--- src/rtl/alu_top.sv ---
// Clocked signed ALU: single-cycle add/sub/mul and an iterative restoring divider
// behind a start/done handshake. Result is 2*WIDTH bits; divide packs {quotient, remainder}.
module alu_top #(
  parameter int unsigned WIDTH = 8
) (
  input  logic                      clk,
  input  logic                      rst,
  input  logic                      start,
  input  logic signed [WIDTH-1:0]   A,
  input  logic signed [WIDTH-1:0]   B,
  input  logic [1:0]                op,
  output logic signed [2*WIDTH-1:0] result,
  output logic                      done,
  output logic                      busy,
  output logic                      div_by_zero
);

  localparam int unsigned RW = 2 * WIDTH;
  localparam int unsigned CW = $clog2(WIDTH);

  localparam logic [1:0] OP_ADD = 2'b00;
  localparam logic [1:0] OP_SUB = 2'b01;
  localparam logic [1:0] OP_MUL = 2'b10;
  localparam logic [1:0] OP_DIV = 2'b11;

  // S_EXEC: single-cycle op (or divide by zero) completes on the next edge.
  // S_DIV : one restoring iteration per edge.
  // S_FIX : signs applied, result/done registered.
  typedef enum logic [1:0] {
    S_IDLE = 2'd0,
    S_EXEC = 2'd1,
    S_DIV  = 2'd2,
    S_FIX  = 2'd3
  } state_t;

  state_t                    state;
  logic signed [WIDTH-1:0]   a_q;
  logic signed [WIDTH-1:0]   b_q;
  logic [1:0]                op_q;

  // Divider datapath: dvd shifts the dividend out and the quotient in.
  logic [WIDTH-1:0]          dvd;
  logic [WIDTH-1:0]          rem;
  logic [WIDTH-1:0]          dsr;
  logic                      neg_q;
  logic                      neg_r;
  logic [CW-1:0]             cnt;

  logic                      accept;
  logic                      dz_set;
  logic [WIDTH-1:0]          a_mag;
  logic [WIDTH-1:0]          b_mag;
  logic signed [RW-1:0]      a_sx;
  logic signed [RW-1:0]      b_sx;
  logic signed [RW-1:0]      sum;
  logic signed [RW-1:0]      diff;
  logic signed [RW-1:0]      prod;
  logic [WIDTH:0]            trial;
  logic                      ge;
  logic [WIDTH-1:0]          rem_nxt;
  logic [WIDTH-1:0]          dvd_nxt;
  logic [WIDTH-1:0]          q_fin;
  logic [WIDTH-1:0]          r_fin;

  // Handshake, operand magnitudes and single-cycle arithmetic on latched operands.
  // The final S_FIX cycle may accept a new start so back-to-back work loses no cycle.
  always_comb begin
    accept = start && (state != S_DIV);
    dz_set = (state == S_EXEC) && (op_q == OP_DIV);
    a_mag  = A[WIDTH-1] ? $unsigned(-A) : $unsigned(A);
    b_mag  = B[WIDTH-1] ? $unsigned(-B) : $unsigned(B);
    a_sx   = RW'(a_q);
    b_sx   = RW'(b_q);
    sum    = a_sx + b_sx;
    diff   = a_sx - b_sx;
    prod   = a_sx * b_sx;
  end

  // One restoring step: 9-bit trial so a magnitude of 128 never overflows.
  always_comb begin
    trial   = {rem, dvd[WIDTH-1]};
    ge      = (trial >= {1'b0, dsr});
    rem_nxt = ge ? WIDTH'(trial - {1'b0, dsr}) : trial[WIDTH-1:0];
    dvd_nxt = {dvd[WIDTH-2:0], ge};
    q_fin   = neg_q ? ('0 - dvd) : dvd;
    r_fin   = neg_r ? ('0 - rem) : rem;
  end

  // Control FSM and all registered outputs; acceptance overrides the completion state update.
  always_ff @(posedge clk or posedge rst) begin
    if (rst) begin
      state       <= S_IDLE;
      a_q         <= '0;
      b_q         <= '0;
      op_q        <= OP_ADD;
      dvd         <= '0;
      rem         <= '0;
      dsr         <= '0;
      neg_q       <= 1'b0;
      neg_r       <= 1'b0;
      cnt         <= '0;
      result      <= '0;
      done        <= 1'b0;
      busy        <= 1'b0;
      div_by_zero <= 1'b0;
    end else begin
      done <= 1'b0;

      case (state)
        S_EXEC: begin
          done  <= 1'b1;
          state <= S_IDLE;
          case (op_q)
            OP_ADD:  result <= sum;
            OP_SUB:  result <= diff;
            OP_MUL:  result <= prod;
            default: begin
              result      <= '0;
              div_by_zero <= 1'b1;
            end
          endcase
        end
        S_DIV: begin
          dvd <= dvd_nxt;
          rem <= rem_nxt;
          cnt <= cnt + CW'(1);
          if (cnt == CW'(WIDTH - 1)) begin
            state <= S_FIX;
          end
        end
        S_FIX: begin
          result <= {q_fin, r_fin};
          done   <= 1'b1;
          busy   <= 1'b0;
          state  <= S_IDLE;
        end
        default: begin
        end
      endcase

      if (accept) begin
        a_q  <= A;
        b_q  <= B;
        op_q <= op;
        if (!dz_set) begin
          div_by_zero <= 1'b0;
        end
        if ((op == OP_DIV) && (B != '0)) begin
          state <= S_DIV;
          busy  <= 1'b1;
          dvd   <= a_mag;
          dsr   <= b_mag;
          rem   <= '0;
          cnt   <= '0;
          neg_q <= A[WIDTH-1] ^ B[WIDTH-1];
          neg_r <= A[WIDTH-1];
        end else begin
          state <= S_EXEC;
        end
      end
    end
  end

endmodule

--- config.mk ---
export PLATFORM = ihp-sg13g2
export DESIGN_NAME = alu_top
export DESIGN_NICKNAME = d
export VERILOG_FILES = /design/src/rtl/alu_top.sv
export SDC_FILE = /design/constraint.sdc
export NUM_CORES = 1
export LEC_CHECK = 0
export ABC_AREA = 1
export BUFFER_PORTS_ARGS = -buffer_cell sg13g2_buf_2
export CAP_MARGIN = 20
export CORE_MARGIN = 24
export CORE_UTILIZATION = 31
export CTS_CLUSTER_DIAMETER = 50
export DETAILED_ROUTE_END_ITERATION = 10
export SLEW_MARGIN = 25
export SYNTH_ARGS = -nofsm -noshare
export SYNTH_HDL_FRONTEND = slang
export SYNTH_SLANG_ARGS = --single-unit
--- constraint.sdc ---
create_clock -name clk -period 3.1 [get_ports clk]
set_input_delay 0.155 -clock clk [delete_from_list [all_inputs] [get_ports clk]]
set_output_delay 0.155 -clock clk [all_outputs]
set_load 0.01 [all_outputs]
==> results of run 1 <==
-- layout make-up --
class / instances / area, µm² / area share
clock inverter: 12 / 65.3 / 0.00496
sequential: 68 / 3330 / 0.253
multi-input combinational: 792 / 7610 / 0.577
inverter: 127 / 729 / 0.0553
timing repair buffer: 86 / 699 / 0.0530
clock buffer: 17 / 749 / 0.0569
-- per-layer routing --
metal	vias to the layer above	track usage	wire [µm]
Metal5	-	0	0
Metal4	0	0.000847	812
Metal3	114	0.0908	11300
Metal2	2924	0.135	13000
Metal1	3482	-	-
-- timing repair --
item / 4_1_cts / 5_1_grt
resized for setup: 0 / 1
endpoints found under the setup margin: 0 / 3
setup buffers: 0 / 0
-- stage by stage --
stage               area (µm²)  hold slack (ns)   util  setup WS [ns]  std cells
global route             13200           0.0261  0.345         0.0136       1102
global placement         12400            0.282  0.324          0.296       1073
floorplan                12200            0.191      -          0.770       1027
CTS                      13200           0.0195  0.345          0.237       1102
finish                   13200           0.0278  0.345          0.304       1102
detailed placement       12400            0.280  0.324          0.235       1073
-- worst max-delay path, stage by stage (launching register included) --
cell and delay [ns]:
dfrbpq_1 0.30, buf_2 0.20, nand2_2 0.08, xnor2_1 0.12
nor2_1 0.06, nor2_1 0.13, xnor2_1 0.15, xor2_1 0.17
xor2_1 0.17, xor2_1 0.16, xor2_1 0.16, xnor2_1 0.14
nand2b_1 0.14, nand3_1 0.16, nand2_2 0.07, nand3_1 0.11
nand2_2 0.05, nand3_1 0.09, nand3_1 0.06, nand2_1 0.05
nand2_1 0.06, nand2_2 0.04
-- cells in the final DEF (no fill, tap or decap), types with 35 or more instances in the layout --
cell type	instances
a21oi_1	73
buf_1	45
buf_2	41
dfrbpq_1	68
inv_1	135
nand2_1	197
nand3_1	78
nor2_1	92
o21ai_1	87
xnor2_1	96
xor2_1	35
-- worst paths after layout --
check                      startpoint         end  slack (ns)  cells after the start
setup / recovery               b_q[7]  result[14]        0.30                     21
hold / removal                   A[6]      dvd[7]        0.03                      2
setup reg to reg               b_q[7]  result[14]        0.30                     21
hold reg to reg                a_q[1]      a_q[1]        0.29                      2
max in group asynchronous         rst     op_q[0]        2.12                      5
min in group asynchronous         rst      dsr[7]        0.26                      2
-- flip-flops by register name, indices dropped and copies added, names as in the netlist --
| register | cells |
|---|---|
| a_q | 8 |
| b_q | 8 |
| busy | 1 |
| cnt | 3 |
| div_by_zero | 1 |
| done | 1 |
| dsr | 8 |
| dvd | 8 |
| neg_q | 1 |
| neg_r | 1 |
| op_q | 2 |
| rem | 8 |
| result | 16 |
| state | 2 |
-- logic make-up (layout without fill, tap and decap cells) --
kind of cell | Yosys count | in the layout | share of synthesized area
xor gates and xnor gates | 131 | 131 | 0.155
AOI/OAI and AO/OA | 199 | 199 | 0.157
DFF | 68 | 68 | 0.272
muxes | 1 | 1 | 0.00148
and+or+nand+nor | 461 | 461 | 0.307
buffers and inverters | 167 | 242 | 0.106
==> summary.txt, run 1 <==
Clock tree
  • Worst-skew pair later-pin latency: 0.30 ns
  • Clock tree buffer depth: 2
  • CTS tree: built
  • CTS Buf Count: 17
  • Clock H-tree levels: 4
  • Post-CTS Hold Fix Bufs: 0
  • Root Driver: buf_8
  • Clock Sinks: 68
  • Clk slew on worst S/H paths: 0.03 ns

Run
  • Max-cap violations: 0

Synth
  • Most instantiated cells after synthesis: 197 x nand2_1, 123 x inv_1, 96 x xnor2_1
  • YS warnings: 1
  • Synth area leaders: dfrbpq_1 27%, nand2_1 12%, xnor2_1 11%, o21ai_1 6.5%, nand3_1 5.8%
  • Top FF cell, synth: dfrbpq_1
  • Synth Register Bits: 68
  • Mapped Nets: 1,048
  • Count leader, synth: nand2_1
  • Synthesized area per cell: 11.9 µm²
  • Yosys top cell area share: 0.272
  • Mapped Cells: 1,027
  • Netlist cell types: 32
  • Post-synth top area cell: dfrbpq_1
  • Post-synthesis sequential area ratio: 0.272
  • Mapped cell area: 12,200 µm²

Timing
  • Period utilization: 0.902
  • Final Hold Fails: 0
  • RSZ-0062 raised after global routing: false
  • Slew HR: 0.794
  • Tmin final: 2.80 ns
  • Worst Tran Pin Value: 0.517 ns
  • Setup-failing EPs final: 0
  • F_max: 358 MHz
  • Total negative setup slack: 0 ns
  • Max-fanout violation count: 1
  • Worst Skew: 0.0131 ns
  • Final Max Slew Viols: 0

Global route
  • Largest net degree at the start of global routing: 17
  • Vias in the first global route: 6,521
  • Total congestion overflow: 0
  • GR Util All Layers: 0.0555
  • Initial antenna violation count: 0
  • First-pass GRT wire length: 40.2 mm

Floorplan
  • Row Count: 51
  • DIE AREA: 60,800 µm²
  • DIE WIDTH: 247 µm
  • I/O pin count: 40
  • Core footprint: 38,200 µm²
  • Tap cells: 0
  • Initial Util: 0.320
  • Vert. Die Dim: 247 µm

Route
  • Vias: 6,520
  • Starting DRT DRC Count: 205
  • DRC: 0
  • Via density: 5.92
  • DR pass1 iterations: 4
  • Total Wirelength: 25.2 mm
  • DR WL/cell: 22.8 µm
  • Antenna-violating nets left: 0

Final layout
  • Layout area overhead: 7.74%
  • Fill cells: 2,596
  • Antenna cells: 0
  • Nets: 1,113
  • Share of cells above drive strength 1: 0.0880

Placement
  • Dpl hpwl: 21.2 mm
  • Final Wtd Congestion: 0.492
  • Port Buffers: 39

Worst setup path
  • Worst Path Required: 3.28 ns
  • CP Launch Type: register
  • Crit-path max FO: 8
  • CP Capture Type: register
  • CP arrival: 2.98 ns
  • Setup CP Type: register to register

Outcome
  • Failing checks: max-fanout violations
  • Run status: complete, but fails checks

Hold path
  • HP Class: input pin to register
Power of run 1 is left out: the tool's default activity adds up to more than one toggle a clock period on the data nets, which glitch-free logic cannot reach.
==> run 2, diff against run 1 <==
PLACE_DENSITY = 0.53   (was unset)
==> run 2 against run 1 <==
Net effect: the flow still finishes with violations (max-fanout violations); register-to-register slack gained 0.04 ns; cell count grew 0.27%; critical path depth grew 5; via count shrank 1.7%; worst setup slack gained 0.038 ns; wire length grew 2.5%; count of clock-buffer cells in the layout is the same; sequential cell count is the same; critical path type unchanged; critical endpoint is now result[15]; largest cell class unchanged.
==> summary.txt, run 2 (synthesized netlist as in run 1, its figures left out) <==
Outcome
  • Run status: complete, but fails checks
  • Failing checks: max-fanout violations

Clock tree
  • Worst-skew pair later-pin latency: 0.30 ns
  • Clock tree buffer depth: 2
  • Clock H-tree levels: 4
  • Root Driver: buf_8
  • CTS tree: built
  • Clk slew on worst S/H paths: 0.03 ns
  • Clock Sinks: 68
  • CTS Buf Count: 17

Final layout
  • Commonest non-fill, non-tap cells in the layout: 197 x nand2_1, 135 x inv_1, 96 x xnor2_1, 92 x nor2_1, 87 x o21ai_1
  • Largest register by flop count: result
  • Nets: 1,116
  • Post-Layout Inst Area: 13,200 µm²
  • Largest register FFs: 16
  • Layout area overhead: 7.96%
  • Sequential cell area: 3330 µm²
  • Share of cells above drive strength 1: 0.0905
  • Commonest non-fill, non-tap cell in the layout: nand2_1
  • Antenna cells: 0
  • Multi-input logic area: 7610 µm²
  • Fill cells: 2,599

Floorplan
  • Vert. Die Dim: 247 µm
  • I/O pin count: 40
  • Initial Util: 0.320
  • Core footprint: 38,200 µm²
  • Tap cells: 0
  • Row Count: 51
  • DIE WIDTH: 247 µm
  • DIE AREA: 60,800 µm²

Global route
  • Initial antenna violation count: 0
  • First-pass GRT wire length: 41.1 mm
  • Vias in the first global route: 6,536
  • Total congestion overflow: 0
  • Largest net degree at the start of global routing: 17
  • GR Util All Layers: 0.0574

Timing
  • Tmin final: 2.76 ns
  • Total negative setup slack: 0 ns
  • Worst Tran Pin Value: 0.529 ns
  • Setup WS post-layout: 0.342 ns
  • Worst Skew: 0.0182 ns
  • Final Hold Fails: 0
  • F_max: 363 MHz
  • Max-fanout violation count: 1
  • Setup-failing EPs final: 0
  • RSZ-0062 raised after global routing: false
  • Period utilization: 0.890
  • Slew HR: 0.789
  • Final Max Slew Viols: 0

Route
  • DR WL/cell: 23.3 µm
  • Via density: 5.80
  • DR pass1 iterations: 4
  • Starting DRT DRC Count: 235
  • Antenna-violating nets left: 0
  • Total Wirelength: 25.8 mm
  • DRC: 0
  • Vias: 6,410

Run
  • Max-cap violations: 0

Worst setup path
  • Crit-path max FO: 5
  • CP Capture Type: register
  • CP Launch Type: register
  • CP arrival: 2.94 ns
  • R2R setup slack: 0.34 ns
  • R2R depth: 26
  • Worst Path Required: 3.29 ns
  • Reg-to-reg startpoint: b_q[7]
  • Critical path startpoint: b_q[7]
  • Setup CP Type: register to register

Hold path
  • WHS Path Cells: 2
  • Hold Startpoint: A[6]
  • HP Class: input pin to register

Placement
  • Post-place instance area: 12,400 µm²
  • Final Wtd Congestion: 0.499
  • Dpl hpwl: 21.8 mm
  • Placement Setup Slack: 0.299 ns
  • Port Buffers: 39
-- run 2: final timing paths --
kind | endpoint
min in group asynchronous | dsr[1]
worst min register to register | result[1]
max in group asynchronous | neg_r
worst max-delay path | result[15]
worst min-delay path | dvd[7]
worst max register to register | result[15]
-- run 2: layout make-up --
cell class	count	share of cell area
clock buffers	17	0.0567
clock inverters	12	0.00495
repair buffers	89	0.0550
inverters	127	0.0552
multi-input cells	792	0.576
flip-flops and latches	68	0.252
-- run 2: routing by layer --
metal   wire (µm)  global-route usage  part of all wire  up-vias
Metal1          -                   -                 -     3480
Metal2      13400               0.137              0.52     2846
Metal3      11900              0.0967              0.46       84
Metal4        511                   0             0.020        0
Metal5          0                   0                 0        -
-- run 2: timing repair --
item | CTS | global route
setup buffers | 0 | 2
setup endpoints to repair | 0 | 2
hold buffers | 0 | 0
resized for setup | 0 | 1
endpoints found under the hold margin | 0 | 0
-- run 2: metrics by stage --
stage | util | hold WS (ns) | cells
after floorplan | - | 0.191 | 1027
after detailed placement | 0.324 | 0.285 | 1074
after CTS | 0.345 | 0.0202 | 1103
final | 0.346 | 0.0281 | 1105
after global routing | 0.346 | 0.0275 | 1105
after global placement | 0.324 | 0.284 | 1074
-- run 2: worst max-delay path, stage by stage (launching register included) --
cell	delay, ns
dfrbpq_1	0.37
nand2_1	0.15
nand2_1	0.12
nand2_2	0.08
nand2_1	0.04
nand3_1	0.15
nand2_2	0.08
nand2_2	0.06
and2_1	0.09
xnor2_1	0.15
xor2_1	0.18
nand2_2	0.08
nand2_2	0.04
nand2_2	0.06
inv_1	0.04
a21oi_1	0.05
nand2b_2	0.13
nand3_1	0.07
nand3_1	0.14
nand2_2	0.07
nand3_1	0.11
nand2_2	0.06
nand3_1	0.10
nand3_1	0.06
nand2_1	0.05
nand2_1	0.07
nand2_2	0.05
Power of run 2 is left out for the same reason.
